--- config.mk ---
export PLATFORM = ihp-sg13g2
export DESIGN_NAME = camera_wr_arbiter_flat
export DESIGN_NICKNAME = d
export VERILOG_FILES = /design/src/rtl/camera_wr_arbiter_pkg.sv /design/src/rtl/camera_wr_arbiter_if.sv /design/src/rtl/camera_wr_arbiter_rr_pick.sv /design/src/rtl/camera_wr_arbiter.sv /design/src/flat_wrapper.sv
export SDC_FILE = /design/constraint.sdc
export NUM_CORES = 1
export LEC_CHECK = 0
export BUFFER_PORTS_ARGS = -buffer_cell sg13g2_buf_2
export CORE_AREA = 22 22 211 214
export DETAILED_ROUTE_END_ITERATION = 12
export DIE_AREA = 0 0 233 236
export HOLD_SLACK_MARGIN = 0.02
export PLACE_DENSITY = 0.7
export SYNTH_ARGS = -nofsm -noshare
export SYNTH_HDL_FRONTEND = slang
export SYNTH_SLANG_ARGS = --single-unit
--- constraint.sdc ---
create_clock -name mem_clk -period 3 [get_ports mem_clk]
set_input_delay 0.6 -clock mem_clk [delete_from_list [all_inputs] [get_ports mem_clk]]
set_output_delay 0.6 -clock mem_clk [all_outputs]
set_load 0.03 [all_outputs]
--- src/rtl/camera_wr_arbiter_pkg.sv ---
// Shared types and defaults for the camera write-port arbiter.
// The optional watchdog is enabled by defining CAMERA_ARB_WATCHDOG_EN.
package camera_arb_pkg;

  localparam int DEF_NUM_CAM   = 3;
  localparam int DEF_ADDR_W    = 29;
  localparam int DEF_DATA_W    = 128;
  localparam int DEF_COUNT_W   = 9;
  localparam int DEF_BURST_LEN = 8;
  localparam int DEF_TIMEOUT   = 1024;
  localparam int MAX_CAM       = 8;
  localparam int IDX_W         = 3;

  typedef enum logic [1:0] {
    IDLE = 2'd0,
    CMD  = 2'd1,
    DATA = 2'd2
  } arb_state_e;

  // OR-reduction encoder; the caller guarantees at most one bit is set.
  function automatic logic [IDX_W-1:0] onehot_to_idx(input logic [MAX_CAM-1:0] onehot);
    logic [IDX_W-1:0] idx;
    idx = '0;
    for (int i = 0; i < MAX_CAM; i++) begin
      if (onehot[i]) idx = idx | IDX_W'(i);
    end
    return idx;
  endfunction

endpackage

--- src/rtl/camera_wr_arbiter_if.sv ---
// Camera-side and memory-side write handshake bundle for the arbiter.
// master = arbiter view, slave = cameras plus memory controller view.
interface camera_wr_arbiter_if
  import camera_arb_pkg::*;
#(
  parameter int NUM_CAM = DEF_NUM_CAM,
  parameter int ADDR_W  = DEF_ADDR_W,
  parameter int DATA_W  = DEF_DATA_W,
  parameter int COUNT_W = DEF_COUNT_W
) ();

  logic [NUM_CAM-1:0]         cam_wr_req;
  logic [NUM_CAM*ADDR_W-1:0]  cam_wr_addr;
  logic [NUM_CAM*DATA_W-1:0]  cam_wdf_data;
  logic [NUM_CAM*COUNT_W-1:0] cam_fifo_count;
  logic [NUM_CAM-1:0]         cam_wr_ack;
  logic [NUM_CAM-1:0]         cam_wdata_rd_en;
  logic                       mem_wr_req;
  logic [ADDR_W-1:0]          mem_wr_addr;
  logic                       mem_wr_ack;
  logic                       mem_wdata_rd_en;
  logic [DATA_W-1:0]          mem_wdf_data;

  modport master (
    input  cam_wr_req, cam_wr_addr, cam_wdf_data, cam_fifo_count,
    input  mem_wr_ack, mem_wdata_rd_en,
    output cam_wr_ack, cam_wdata_rd_en,
    output mem_wr_req, mem_wr_addr, mem_wdf_data
  );

  modport slave (
    output cam_wr_req, cam_wr_addr, cam_wdf_data, cam_fifo_count,
    output mem_wr_ack, mem_wdata_rd_en,
    input  cam_wr_ack, cam_wdata_rd_en,
    input  mem_wr_req, mem_wr_addr, mem_wdf_data
  );

endinterface

--- src/rtl/camera_wr_arbiter_rr_pick.sv ---
// Combinational round-robin selector: first eligible requester at or
// after ptr, wrapping to the lowest index when none lies above it.
module rr_pick #(
  parameter int NUM_CAM = 3,
  parameter int PTR_W   = 2
) (
  input  logic [NUM_CAM-1:0] eligible,
  input  logic [PTR_W-1:0]   ptr,
  output logic [NUM_CAM-1:0] pick
);

  logic [NUM_CAM-1:0] w_upper;
  logic [NUM_CAM-1:0] w_src;

  genvar gi;
  generate
    for (gi = 0; gi < NUM_CAM; gi++) begin : g_upper
      assign w_upper[gi] = eligible[gi] && (PTR_W'(gi) >= ptr);
    end
  endgenerate

  // Isolate the lowest set bit of the chosen half.
  assign w_src = (|w_upper) ? w_upper : eligible;
  assign pick  = w_src & (~w_src + NUM_CAM'(1));

endmodule

--- src/rtl/camera_wr_arbiter.sv ---
// Round-robin arbiter sharing one memory write command/data port among cameras.
// Define CAMERA_ARB_WATCHDOG_EN to abort bursts stalled for TIMEOUT cycles.
module camera_wr_arbiter
  import camera_arb_pkg::*;
#(
  parameter int NUM_CAM   = DEF_NUM_CAM,
  parameter int ADDR_W    = DEF_ADDR_W,
  parameter int DATA_W    = DEF_DATA_W,
  parameter int COUNT_W   = DEF_COUNT_W,
  parameter int BURST_LEN = DEF_BURST_LEN,
  parameter int TIMEOUT   = DEF_TIMEOUT
) (
  input  logic                mem_clk,
  input  logic                mem_reset_n,
  camera_wr_arbiter_if.master wr_if,
  output logic [COUNT_W-1:0]  fifo_rd_data_count,
  output logic [NUM_CAM-1:0]  grant,
  output logic                busy,
  output logic                proto_err
);

  localparam int PTR_W  = (NUM_CAM > 1) ? $clog2(NUM_CAM) : 1;
  localparam int BEAT_W = $clog2(BURST_LEN + 1);

  arb_state_e         r_state, w_state_next;
  logic [NUM_CAM-1:0] r_grant, w_grant_next;
  logic [NUM_CAM-1:0] w_eligible, w_pick;
  logic [NUM_CAM-1:0] w_cam_ack, w_cam_rd_en;
  logic [PTR_W-1:0]   r_ptr, w_ptr_next, w_g_idx, w_ptr_after;
  logic [BEAT_W-1:0]  r_beat, w_beat_next;
  logic [ADDR_W-1:0]  r_addr, w_addr_next, w_pick_addr;
  logic               r_proto_err, w_err_next;
  logic               w_mem_req;
  logic [DATA_W-1:0]  w_wdf_data;
  logic [COUNT_W-1:0] w_count;

`ifdef CAMERA_ARB_WATCHDOG_EN
  localparam int WD_W = $clog2(TIMEOUT + 1);
  logic [WD_W-1:0] r_wd, w_wd_next;
`else
  // TIMEOUT only matters with the watchdog; keep its range visible here.
  if (TIMEOUT < 1) begin : g_timeout_range
  end
`endif

  genvar gi;
  generate
    for (gi = 0; gi < NUM_CAM; gi++) begin : g_elig
      assign w_eligible[gi] = wr_if.cam_wr_req[gi] &&
        (wr_if.cam_fifo_count[gi*COUNT_W +: COUNT_W] >= COUNT_W'(BURST_LEN));
    end
  endgenerate

  rr_pick #(.NUM_CAM(NUM_CAM), .PTR_W(PTR_W)) u_rr_pick (
    .eligible (w_eligible),
    .ptr      (r_ptr),
    .pick     (w_pick)
  );

  always_comb begin
    w_pick_addr = '0;
    w_wdf_data  = '0;
    w_count     = '0;
    for (int k = 0; k < NUM_CAM; k++) begin
      if (w_pick[k]) w_pick_addr = w_pick_addr | wr_if.cam_wr_addr[k*ADDR_W +: ADDR_W];
      if (r_grant[k]) begin
        w_wdf_data = w_wdf_data | wr_if.cam_wdf_data[k*DATA_W +: DATA_W];
        w_count    = w_count | wr_if.cam_fifo_count[k*COUNT_W +: COUNT_W];
      end
    end
  end

  assign w_g_idx     = PTR_W'(onehot_to_idx(MAX_CAM'(r_grant)));
  assign w_ptr_after = (w_g_idx == PTR_W'(NUM_CAM - 1)) ? '0 : w_g_idx + 1'b1;

  always_comb begin
    w_state_next = r_state;
    w_grant_next = r_grant;
    w_ptr_next   = r_ptr;
    w_beat_next  = r_beat;
    w_addr_next  = r_addr;
    w_err_next   = r_proto_err;
    w_cam_ack    = '0;
    w_cam_rd_en  = '0;
    w_mem_req    = 1'b0;
    case (r_state)
      IDLE: begin
        if (wr_if.mem_wdata_rd_en || wr_if.mem_wr_ack) w_err_next = 1'b1;
        if (|w_eligible) begin
          w_grant_next = w_pick;
          w_addr_next  = w_pick_addr;
          w_state_next = CMD;
        end
      end
      CMD: begin
        w_mem_req = 1'b1;
        if (wr_if.mem_wdata_rd_en) w_err_next = 1'b1;
        if (wr_if.mem_wr_ack) begin
          w_cam_ack    = r_grant;
          w_beat_next  = '0;
          w_state_next = DATA;
        end
      end
      DATA: begin
        if (wr_if.mem_wr_ack) w_err_next = 1'b1;
        if (wr_if.mem_wdata_rd_en) begin
          w_cam_rd_en = r_grant;
          if (r_beat == BEAT_W'(BURST_LEN - 1)) begin
            w_beat_next  = '0;
            w_grant_next = '0;
            w_ptr_next   = w_ptr_after;
            w_state_next = IDLE;
          end else begin
            w_beat_next = r_beat + 1'b1;
          end
        end
      end
      default: w_state_next = IDLE;
    endcase
`ifdef CAMERA_ARB_WATCHDOG_EN
    w_wd_next = '0;
    if (r_state != IDLE && !wr_if.mem_wr_ack && !wr_if.mem_wdata_rd_en) begin
      if (r_wd == WD_W'(TIMEOUT - 1)) begin
        w_err_next   = 1'b1;
        w_state_next = IDLE;
        w_grant_next = '0;
        w_beat_next  = '0;
        w_ptr_next   = w_ptr_after;
      end else begin
        w_wd_next = r_wd + 1'b1;
      end
    end
`endif
  end

  always_ff @(posedge mem_clk) begin
    if (!mem_reset_n) begin
      r_state     <= IDLE;
      r_grant     <= '0;
      r_ptr       <= '0;
      r_beat      <= '0;
      r_addr      <= '0;
      r_proto_err <= 1'b0;
`ifdef CAMERA_ARB_WATCHDOG_EN
      r_wd        <= '0;
`endif
    end else begin
      r_state     <= w_state_next;
      r_grant     <= w_grant_next;
      r_ptr       <= w_ptr_next;
      r_beat      <= w_beat_next;
      r_addr      <= w_addr_next;
      r_proto_err <= w_err_next;
`ifdef CAMERA_ARB_WATCHDOG_EN
      r_wd        <= w_wd_next;
`endif
    end
  end

  assign wr_if.cam_wr_ack      = w_cam_ack;
  assign wr_if.cam_wdata_rd_en = w_cam_rd_en;
  assign wr_if.mem_wr_req      = w_mem_req;
  assign wr_if.mem_wr_addr     = r_addr;
  assign wr_if.mem_wdf_data    = w_wdf_data;
  assign fifo_rd_data_count    = w_count;
  assign grant                 = r_grant;
  assign busy                  = (r_state != IDLE);
  assign proto_err             = r_proto_err;

endmodule
--- src/flat_wrapper.sv ---
// flat-port wrapper written by rule: the top's interface ports become plain ports
module camera_wr_arbiter_flat import camera_arb_pkg::*;
#(
  parameter int NUM_CAM   = DEF_NUM_CAM,
  parameter int ADDR_W    = DEF_ADDR_W,
  parameter int DATA_W    = DEF_DATA_W,
  parameter int COUNT_W   = DEF_COUNT_W,
  parameter int BURST_LEN = DEF_BURST_LEN,
  parameter int TIMEOUT   = DEF_TIMEOUT
)
  (mem_clk, mem_reset_n, fifo_rd_data_count, grant, busy, proto_err, wr_if_cam_wr_req, wr_if_cam_wr_addr, wr_if_cam_wdf_data, wr_if_cam_fifo_count, wr_if_mem_wr_ack, wr_if_mem_wdata_rd_en, wr_if_cam_wr_ack, wr_if_cam_wdata_rd_en, wr_if_mem_wr_req, wr_if_mem_wr_addr, wr_if_mem_wdf_data);
  camera_wr_arbiter_if #(.NUM_CAM(NUM_CAM), .ADDR_W(ADDR_W), .DATA_W(DATA_W), .COUNT_W(COUNT_W)) wr_if_i ();
  input  logic mem_clk;
  input  logic mem_reset_n;
  output logic [COUNT_W-1:0] fifo_rd_data_count;
  output logic [NUM_CAM-1:0] grant;
  output logic busy;
  output logic proto_err;
  input wire logic [$bits(wr_if_i.cam_wr_req)-1:0] wr_if_cam_wr_req;
  input wire logic [$bits(wr_if_i.cam_wr_addr)-1:0] wr_if_cam_wr_addr;
  input wire logic [$bits(wr_if_i.cam_wdf_data)-1:0] wr_if_cam_wdf_data;
  input wire logic [$bits(wr_if_i.cam_fifo_count)-1:0] wr_if_cam_fifo_count;
  input wire logic [$bits(wr_if_i.mem_wr_ack)-1:0] wr_if_mem_wr_ack;
  input wire logic [$bits(wr_if_i.mem_wdata_rd_en)-1:0] wr_if_mem_wdata_rd_en;
  output wire logic [$bits(wr_if_i.cam_wr_ack)-1:0] wr_if_cam_wr_ack;
  output wire logic [$bits(wr_if_i.cam_wdata_rd_en)-1:0] wr_if_cam_wdata_rd_en;
  output wire logic [$bits(wr_if_i.mem_wr_req)-1:0] wr_if_mem_wr_req;
  output wire logic [$bits(wr_if_i.mem_wr_addr)-1:0] wr_if_mem_wr_addr;
  output wire logic [$bits(wr_if_i.mem_wdf_data)-1:0] wr_if_mem_wdf_data;
  assign wr_if_i.cam_wr_req = wr_if_cam_wr_req;
  assign wr_if_i.cam_wr_addr = wr_if_cam_wr_addr;
  assign wr_if_i.cam_wdf_data = wr_if_cam_wdf_data;
  assign wr_if_i.cam_fifo_count = wr_if_cam_fifo_count;
  assign wr_if_i.mem_wr_ack = wr_if_mem_wr_ack;
  assign wr_if_i.mem_wdata_rd_en = wr_if_mem_wdata_rd_en;
  assign wr_if_cam_wr_ack = wr_if_i.cam_wr_ack;
  assign wr_if_cam_wdata_rd_en = wr_if_i.cam_wdata_rd_en;
  assign wr_if_mem_wr_req = wr_if_i.mem_wr_req;
  assign wr_if_mem_wr_addr = wr_if_i.mem_wr_addr;
  assign wr_if_mem_wdf_data = wr_if_i.mem_wdf_data;
  camera_wr_arbiter #(.NUM_CAM(NUM_CAM), .ADDR_W(ADDR_W), .DATA_W(DATA_W), .COUNT_W(COUNT_W), .BURST_LEN(BURST_LEN), .TIMEOUT(TIMEOUT)) u_core (.mem_clk(mem_clk), .mem_reset_n(mem_reset_n), .wr_if(wr_if_i), .fifo_rd_data_count(fifo_rd_data_count), .grant(grant), .busy(busy), .proto_err(proto_err));
endmodule
==> results of run 1 <==
state kept, by name (all words and copies together), names as in the netlist:
register / cells
u_core.r_state: 2
u_core.grant: 3
u_core.r_beat: 4
u_core.wr_if.mem_wr_addr: 29
u_core.r_ptr: 2
u_core.proto_err: 1
per-stage QoR:
stage	std cells	worst slack, ns
after floorplan	774	1.38
after global placement	1484	0.648
after detailed placement	1484	0.582
after CTS	1500	0.765
after global routing	1500	0.605
final	1500	0.756
logic make-up after synthesis:
group | Yosys count | synth area share, %
XOR/XNOR | 1 | 0.174
multiplexers | 2 | 0.436
AO/OA/AOI/OAI | 384 | 47.3
buffers and inverters | 226 | 18.6
AND/OR/NAND/NOR | 79 | 9.23
other | 1 | 0.0871
flip-flops | 41 | 24.1
power groups by stage:
stage               clock network [W]  registers (W)  logic [W]
floorplan                           0       0.000894   0.000480
global placement                    0       0.000854    0.00104
detailed placement                  0       0.000854    0.00105
CTS                          0.000382       0.000848    0.00106
global route                 0.000406       0.000852    0.00113
finish                       0.000374       0.000847    0.00106
worst max-delay path, stage by stage:
cell and delay [ns]:
buf_2 0.07, nor4_2 0.23, a21oi_2 0.11, a21o_1 0.12, a221oi_1 0.47, buf_2 0.24
buf_1 0.19, a221oi_1 0.13, o21ai_1 0.12
placed cells by master, fill, tap and decap left out:
master    instances
a21o_1            6
nand4_1          19
nand2_1          10
a221oi_1         32
buf_1           100
nand3b_1          3
a22oi_1         139
buf_8            10
a21oi_2           3
tiehi            41
nand3_1           4
xor2_1            1
dfrbpq_1         41
o21ai_1         186
buf_4             1
nor2_1           10
and4_1            1
nor4_2            3
a21oi_1          18
buf_2           686
and2_1           19
nor3_1            5
nand2b_1          3
mux2_1            2
inv_1           155
nor2b_1           2
metal layers:
metal   vias to the layer above  GRT usage [%]  share of wire, %
Metal3                      441           20.0                44
Metal5                        -          0.233              0.51
Metal2                     4179           29.8                48
Metal1                     4163              -                 -
Metal4                       18           1.28               7.4
path summary, 6_finish.rpt:
kind                                  from                                         to  slack [ns]  cells past startpoint
min          u_core.r_beat[3]$_SDFFE_PN0P_              u_core.r_beat[3]$_SDFFE_PN0P_        0.28                      2
max               wr_if_cam_fifo_count[16]  u_core.wr_if.mem_wr_addr[24]$_SDFFE_PN0P_        0.76                      9
max reg2reg   u_core.r_ptr[1]$_SDFFE_PN0P_  u_core.wr_if.mem_wr_addr[24]$_SDFFE_PN0P_        1.28                      7
min reg2reg  u_core.r_beat[3]$_SDFFE_PN0P_              u_core.r_beat[3]$_SDFFE_PN0P_        0.28                      2
cell type report:
| cell class | count | area [sq um] |
|---|---|---|
| fill | 2369 | 20500 |
| clock buffer | 9 | 212 |
| clock inverter | 7 | 38.1 |
| tie | 41 | 298 |
| multi-input combinational | 466 | 4770 |
| inverter | 148 | 806 |
| timing repair buffer | 788 | 6990 |
| sequential | 41 | 2010 |
==> reports/qor.txt, run 1 <==
Ratio of cells with drive above 1 in the final layout: 46.9%
Psw: 0.000824 W
GR Overflow Total: 0
Metal3 Routed Length: 24.7 mm
CTS root buffer: buf_8
WP data required: 3.04 ns
First-pass GRT wire length: 73.2 mm
Detailed Place HPWL: 51.2 mm
Post-route cell area: 0.0151 sq mm
Startpoint Class: input pin
Status: completed
Length of routed Metal4 wiring: 4.09 mm
Post-CTS sizing: 0
Setup_tns: 0 ns
Post-Synthesis Mean Instance Area: 11.4 sq um
Combinational power share: 46.6%
F_max: 0.446 GHz
Sequential fraction of design power: 37.1%
Fin. max-slew vios: 0
Final setup viols: 0
Initial core utilization: 23.4%
Clk pin slew, worst setup/hold paths: 0.03 ns
N_diodes: 0
Die Y: 236 microns
Top cells by count, synth: o21ai_1 (186), inv_1 (148), a22oi_1 (139)
Setup CP Type: input pin to flip-flop
IO Count: 683
Vias in the first global route: 8522
Clock buffer depth: 2
Worst skew pair latency: 0.17 ns
Fin. Hold Viols: 0
Synthesized area: 0.00834 sq mm
Placed Instance Area: 0.0149 sq mm
Hold_buf cts: 0
CTS H-tree depth: 3
Tcrit/Tclk final: 74.8%
CTS tree: done
DRC viols: 0
Vias post-DR: 8801
GRT Total Usage: 12.5%
Slew HR: 76.9%
Path type of the worst min-delay path: flip-flop to flip-flop
Max-fanout violation count: 0
Post-CTS Setup Inserts: 0
Pint: 0.00146 W
Largest cells by area after synthesis: dfrbpq_1 (24%), o21ai_1 (20%), a22oi_1 (18%), inv_1 (9.7%), a221oi_1 (5.6%)
Die Area: 0.0550 sq mm
Row Count: 50
Nets: 2000
Worst path arrival time: 2.28 ns
PD cells: 151 mW/mm^2
Antenna violations before repair: 0
Fin util: 42.4%
Switching share of power: 36.1%
Clk pwr share: 16.4%
Worst setup EP type: flip-flop
Die width: 233 microns
Detailed Route WL: 55.6 mm
Metal2 Wirelength: 26.5 mm
Largest net degree at the start of global routing: 9
Post-Syn Instances: 734
Dominant cell type by area after synthesis: dfrbpq_1
CP Max Fanout: 8
CTS Buf Count: 9
Drt first pass iters: 7
RSZ-0062 raised after global routing: false
# port buffers: 682
Area share of the largest cell type after synthesis: 24.1%
TAP cells: 0
Max Cap Viol: 0
Clk_skew: 0.00271 ns
Post-synthesis sequential area ratio: 24.1%
CTS Sinks: 41
VDD IR max: 1.65 mV
Yosys warning count: 1
Seq cells post-synth: 41
Minimum clock period: 2.24 ns
Vias per Instance: 5.87
Slew @ Worst Pin: 0.580 ns
Worst hold slack: 0.277 ns
Total design power: 0.00229 W
GP Congestion: 0.797
Post-synthesis cell type count: 26
Pleak: 1370 nW
Synth-to-Final Area Change: 81.3%
Detailed-route wire length per cell: 37.1 microns
Core area: 0.0357 sq mm
Final antenna-violating net count: 0
Synth Flop Type: dfrbpq_1
Initial DRC count: 753
Most frequent cell after synthesis: o21ai_1
Note: power is estimated with default switching activity, not from simulation.
==> inputs of run 2 (changes only) <==
--- a/config.mk
+++ b/config.mk
@@ -10,7 +10,7 @@
 export DETAILED_ROUTE_END_ITERATION = 12
 export DIE_AREA = 0 0 233 236
 export HOLD_SLACK_MARGIN = 0.02
-export PLACE_DENSITY = 0.7
+export PLACE_DENSITY = 0.72
 export SYNTH_ARGS = -nofsm -noshare
 export SYNTH_HDL_FRONTEND = slang
 export SYNTH_SLANG_ARGS = --single-unit
==> constraint.sdc (replaced) <==
create_clock -name mem_clk -period 1.8 [get_ports mem_clk]
set_input_delay 0.36 -clock mem_clk [delete_from_list [all_inputs] [get_ports mem_clk]]
set_output_delay 0.36 -clock mem_clk [all_outputs]
set_load 0.03 [all_outputs]
==> run 2 against run 1 <==
Compared with the run above:
- via count down 1.1%
- combinational power up 74%
- clock power up 67%
- routed wire length up 0.72%
- non-clock buffer count up 27
- total power up 69%
- largest cell class unchanged
- largest power group unchanged
- flip-flop and latch count unchanged
- worst hold slack worse by 0.0025 ns
- global-route usage up 0.088 points
- setup slack worse by 0.62 ns
- first-iteration DRC count up 0.53%
==> reports/qor.txt, run 2 (synthesis gave the netlist of run 1 again) <==
Switching share of power: 36.0%
Initial DRC count: 757
Crit path cell chain: buf_2 > nor4_2 > a21oi_2 > a21o_1 > a221oi_1 > buf_2 > buf_1 > a221oi_1 > o21ai_1
Sequential fraction of design power: 36.4%
Reg2reg end: u_core.wr_if.mem_wr_addr[21]$_SDFFE_PN0P_
Detailed-route wire length per cell: 36.7 microns
Clk pin slew, worst setup/hold paths: 0.03 ns
CTS H-tree depth: 3
Worst setup EP type: flip-flop
CTS Buf Count: 9
Commonest non-fill, non-tap cell in the layout: buf_2
Total design power: 0.00387 W
Pleak: 1350 nW
TAP cells: 0
Combinational power share: 47.5%
Nets: 2027
Final setup viols: 0
Detailed Place HPWL: 51.6 mm
Detailed Route WL: 56.0 mm
PD cells: 250 mW/mm^2
Clk_skew: 0.00415 ns
Status: completed
Minimum clock period: 1.66 ns
Critical path's slowest cell: buf_1
Vias post-DR: 8708
Max-fanout violation count: 0
Post-CTS Setup Inserts: 0
Final antenna-violating net count: 0
Drt first pass iters: 6
RSZ-0062 raised after global routing: false
Metal3 Routed Length: 24.8 mm
Post-CTS sizing: 0
Pint: 0.00248 W
Vias in the first global route: 8500
Metal2 Wirelength: 26.8 mm
R2R cell count: 7
Synth-to-Final Area Change: 85.9%
CTS tree: done
First-pass GRT wire length: 73.8 mm
CTS Sinks: 41
CTS root buffer: buf_8
Hold_buf cts: 0
GP Congestion: 0.787
Fillers: 2348
Worst path arrival time: 1.70 ns
# port buffers: 682
CP Launch Point: wr_if_cam_fifo_count[6]
N_diodes: 0
Vias per Instance: 5.70
Row Count: 50
Clock buffer depth: 2
Fin. max-slew vios: 0
Psw: 0.00139 W
WP data required: 1.84 ns
DRC viols: 0
Placed Instance Area: 0.0152 sq mm
Length of routed Metal4 wiring: 4.43 mm
FF-to-FF Start: u_core.r_ptr[1]$_SDFFE_PN0P_
CP Max Fanout: 8
VDD IR max: 6.34 mV
Fin. Hold Viols: 0
Most frequent cells in the layout: buf_2 (703), o21ai_1 (186), inv_1 (155), a22oi_1 (139), buf_1 (98)
Antenna violations before repair: 0
Worst Setup EP: u_core.wr_if.mem_wr_addr[21]$_SDFFE_PN0P_
Worst skew pair latency: 0.17 ns
F_max: 0.602 GHz
Setup CP Type: input pin to flip-flop
Core area: 0.0357 sq mm
Slowest stage delay, CP: 0.20 ns
Slew @ Worst Pin: 0.260 ns
Initial core utilization: 23.4%
Number of flip-flops in the largest register: 29
Tcrit/Tclk final: 92.2%
GRT Total Usage: 12.6%
Clk pwr share: 16.1%
Die Area: 0.0550 sq mm
Reg2Reg Setup Slack: 0.40 ns
Path type of the worst min-delay path: flip-flop to flip-flop
Slew HR: 89.6%
Max Cap Viol: 0
GR Overflow Total: 0
Die width: 233 microns
Largest net degree at the start of global routing: 9
Ratio of cells with drive above 1 in the final layout: 47.9%
IO Count: 683
Startpoint Class: input pin
Die Y: 236 microns
Post-route cell area: 0.0155 sq mm
[run 2: cell count changes in the layout (fill, tap and decap cells not counted)]
cell	delta
buf_1	-2
buf_8	+7
buf_4	+5
buf_2	+17
[run 2: area by class of cell]
type | count | area, sq um | area share (%)
tie | 41 | 298 | 1.92
clock buffer | 9 | 212 | 1.37
clock inverter | 7 | 38.1 | 0.246
multi-input combinational | 466 | 4770 | 30.8
inverter | 148 | 806 | 5.20
timing repair buffer | 815 | 7360 | 47.5
sequential | 41 | 2010 | 13.0
[run 2: routing by layer]
layer   vias up  GRT usage, %  share of wire [%]
Metal1     4213             -                  -
Metal4        6          1.69                7.9
Metal2     4071          29.9                 48
Metal5        -        0.0440              0.086
Metal3      418          20.1                 44
[run 2: worst min-delay path by stage]
| stage | startpoint | to | cells after the start | slack (ns) |
|---|---|---|---|---|
| after floorplan | u_core.r_beat[3]$_SDFFE_PN0P_ | u_core.r_beat[3]$_SDFFE_PN0P_ | 2 | 0.25 |
| after CTS | u_core.r_beat[3]$_SDFFE_PN0P_ | u_core.r_beat[3]$_SDFFE_PN0P_ | 2 | 0.28 |
| final | u_core.r_beat[3]$_SDFFE_PN0P_ | u_core.r_beat[3]$_SDFFE_PN0P_ | 2 | 0.27 |
| after detailed placement | u_core.r_beat[3]$_SDFFE_PN0P_ | u_core.r_beat[3]$_SDFFE_PN0P_ | 2 | 0.27 |
| after global routing | u_core.r_beat[3]$_SDFFE_PN0P_ | u_core.r_beat[3]$_SDFFE_PN0P_ | 2 | 0.30 |
| after global placement | u_core.r_beat[3]$_SDFFE_PN0P_ | u_core.r_beat[3]$_SDFFE_PN0P_ | 2 | 0.27 |
[run 2: power groups by stage]
stage	clock (W)	sequential, W	combinational, W
5_1_grt	0.000672	0.00142	0.00196
3_3_place_gp	0	0.00142	0.00180
6_report	0.000623	0.00141	0.00184
2_1_floorplan	0	0.00149	0.000801
3_5_place_dp	0	0.00142	0.00182
4_1_cts	0.000636	0.00141	0.00183
[run 2: worst max-delay path, delay by kind of cell]
family          cells  cell delay [ns]
compound gates      5             0.71
buf+inv             3             0.45
simple gates        1             0.17
[run 2: metrics by stage]
step,TNS (ns),hold slack (ns),instances,utilization [%],setup WS (ns)
after CTS,0,0.279,1527,43.5,0.142
after global placement,0,0.267,1511,42.8,0.0309
after floorplan,0,0.255,774,-,0.416
after detailed placement,-0.108,0.270,1511,42.8,-0.0276
after global routing,0,0.297,1527,43.5,0.0161
final,0,0.274,1527,43.5,0.140
==> inputs of run 3 (changes only) <==
--- a/config.mk
+++ b/config.mk
@@ -6,11 +6,12 @@
 export NUM_CORES = 1
 export LEC_CHECK = 0
 export BUFFER_PORTS_ARGS = -buffer_cell sg13g2_buf_2
-export CORE_AREA = 22 22 211 214
+export CORE_AREA = 18 18 218 221
 export DETAILED_ROUTE_END_ITERATION = 12
-export DIE_AREA = 0 0 233 236
+export DIE_AREA = 0 0 236 239
+export GPL_TIMING_DRIVEN = 1
 export HOLD_SLACK_MARGIN = 0.02
-export PLACE_DENSITY = 0.72
+export PLACE_DENSITY = 0.66
 export SYNTH_ARGS = -nofsm -noshare
 export SYNTH_HDL_FRONTEND = slang
 export SYNTH_SLANG_ARGS = --single-unit
==> run 3 against run 2 <==
Compared with the run above:
- via count is essentially flat
- maximum frequency shrank 1.1%
- combinational power is essentially flat
- utilization shrank 4.9 points
- total power shrank 0.80%
- global-route usage shrank 1.3 points
- worst hold slack gained 0.00077 ns
- final cell count shrank 0.26%
==> reports/qor.txt, run 3 (synthesis gave the netlist of run 1 again) <==
Number of flip-flops in the largest register: 29
CTS tree: done
Multi-input logic area: 0.00477 sq mm
Ratio of cells with drive above 1 in the final layout: 47.6%
Die width: 236 microns
Commonest non-fill, non-tap cell in the layout: buf_2
Clock buffer depth: 2
DRC viols: 0
Startpoint Class: flip-flop
Tcrit/Tclk final: 93.2%
Worst setup EP type: output port
Fin. Hold Viols: 0
PD cells: 249 mW/mm^2
Fin util: 38.5%
Setup CP Type: flip-flop to output port
CP Max Fanout: 8
Detailed Route WL: 53.2 mm
Post-placement worst setup slack: -0.0766 ns
Vias per Instance: 5.72
Detailed Place HPWL: 48.6 mm
Antenna violations before repair: 0
Final setup margin: 0.122 ns
TAP cells: 0
Path type of the worst min-delay path: flip-flop to flip-flop
CTS Buf Count: 9
GRT Total Usage: 11.3%
Most Used Layer, Global Route: Metal2
IO Count: 683
FF-to-FF Start: u_core.r_ptr[1]$_SDFFE_PN0P_
F_max: 0.596 GHz
Reg2Reg Setup Slack: 0.46 ns
Grt Metal2 use: 26.9%
Final antenna-violating net count: 0
Minimum clock period: 1.68 ns
Hold_sp: u_core.r_beat[3]$_SDFFE_PN0P_
Setup_tns: 0 ns
RSZ-0062 raised after global routing: false
Largest net degree at the start of global routing: 9
Detailed-route wire length per cell: 34.9 microns
CP Launch Point: u_core.grant[1]$_SDFFE_PN0P_
Slew HR: 90.5%
Die Y: 239 microns
Clk_skew: 0.00166 ns
Max-fanout violation count: 0
First-pass GRT wire length: 70.5 mm
Slew @ Worst Pin: 0.239 ns
Pleak: 1630 nW
Initial DRC count: 725
Metal3 usage: 18.4%
Fin. max-slew vios: 0
WP data required: 1.44 ns
Vias post-DR: 8710
CTS H-tree depth: 3
CTS root buffer: buf_8
Fillers: 2691
Core area: 0.0400 sq mm
Register area: 0.00201 sq mm
VDD IR max: 2.91 mV
Vias in the first global route: 8512
Drt first pass iters: 4
Worst skew pair latency: 0.17 ns
Synth-to-Final Area Change: 84.9%
GR Layer Usage Metal4: 0.650%
Status: completed
Clk pin slew, worst setup/hold paths: 0.03 ns
Post-CTS sizing: 0
GP Congestion: 0.636
Most frequent cells in the layout: buf_2 (700), o21ai_1 (186), inv_1 (155), a22oi_1 (139), buf_1 (101)
Die Area: 0.0564 sq mm
Initial core utilization: 20.8%
Nets: 2023
N_diodes: 0
CTS Sinks: 41
# port buffers: 682
Max Cap Viol: 0
Worst path arrival time: 1.32 ns
Row Count: 53
GR Overflow Total: 0
Final setup viols: 0
==> run 3: cell types whose count changed in the layout (fill, tap and decap cells not counted), sizes merged <==
cell  change
buf       -4
==> run 3: worst paths after layout <==
path | to | cells past startpoint
worst max register to register | u_core.wr_if.mem_wr_addr[27]$_SDFFE_PN0P_ | 7
worst min-delay path | u_core.r_beat[3]$_SDFFE_PN0P_ | 2
worst min register to register | u_core.r_beat[3]$_SDFFE_PN0P_ | 2
worst max-delay path | wr_if_mem_wdf_data[5] | 5
==> run 3: routing by layer <==
layer | wire length (microns) | vias to the layer above
Metal1 | - | 4219
Metal5 | 212 | -
Metal4 | 3650 | 16
Metal2 | 25200 | 4099
Metal3 | 24100 | 376
==> run 3: area by class of cell <==
cell class / count / area share, %
Tie cell: 41 / 1.93
Clock buffer: 9 / 1.38
Inverter: 148 / 5.23
Timing Repair Buffer: 811 / 47.3
Multi-Input combinational cell: 466 / 30.9
Clock inverter: 7 / 0.247
Sequential cell: 41 / 13.0
==> run 3: per-stage QoR <==
step | cells | instance area [sq um] | total power (W) | hold slack [ns]
after detailed placement | 1505 | 15100 | 0.00321 | 0.270
after global routing | 1523 | 15400 | 0.00401 | 0.288
final | 1523 | 15400 | 0.00384 | 0.275
after CTS | 1521 | 15400 | 0.00384 | 0.278
after floorplan | 774 | 8630 | 0.00229 | 0.255
after global placement | 1504 | 15100 | 0.00319 | 0.266
==> run 3: critical path, cell delays in order (launching register included) <==
cell	delay, ns
dfrbpq_1	0.23
inv_1	0.22
buf_1	0.23
buf_1	0.21
o21ai_1	0.11
buf_2	0.14
==> run 3: power breakdown <==
group	switching (W)	internal, W	total (W)
Combinational	0.00109	0.000722	0.00181
Clock	0.000242	0.000379	0.000622
Sequential	0.0000456	0.00136	0.00141
==> run 3: what timing repair did <==
| item | 4_1_cts | 5_1_grt |
|---|---|---|
| hold buffers | 0 | 0 |
| endpoints found under the setup margin | 0 | 4 |
| setup buffers | 0 | 2 |
| endpoints found under the hold margin | 0 | 0 |
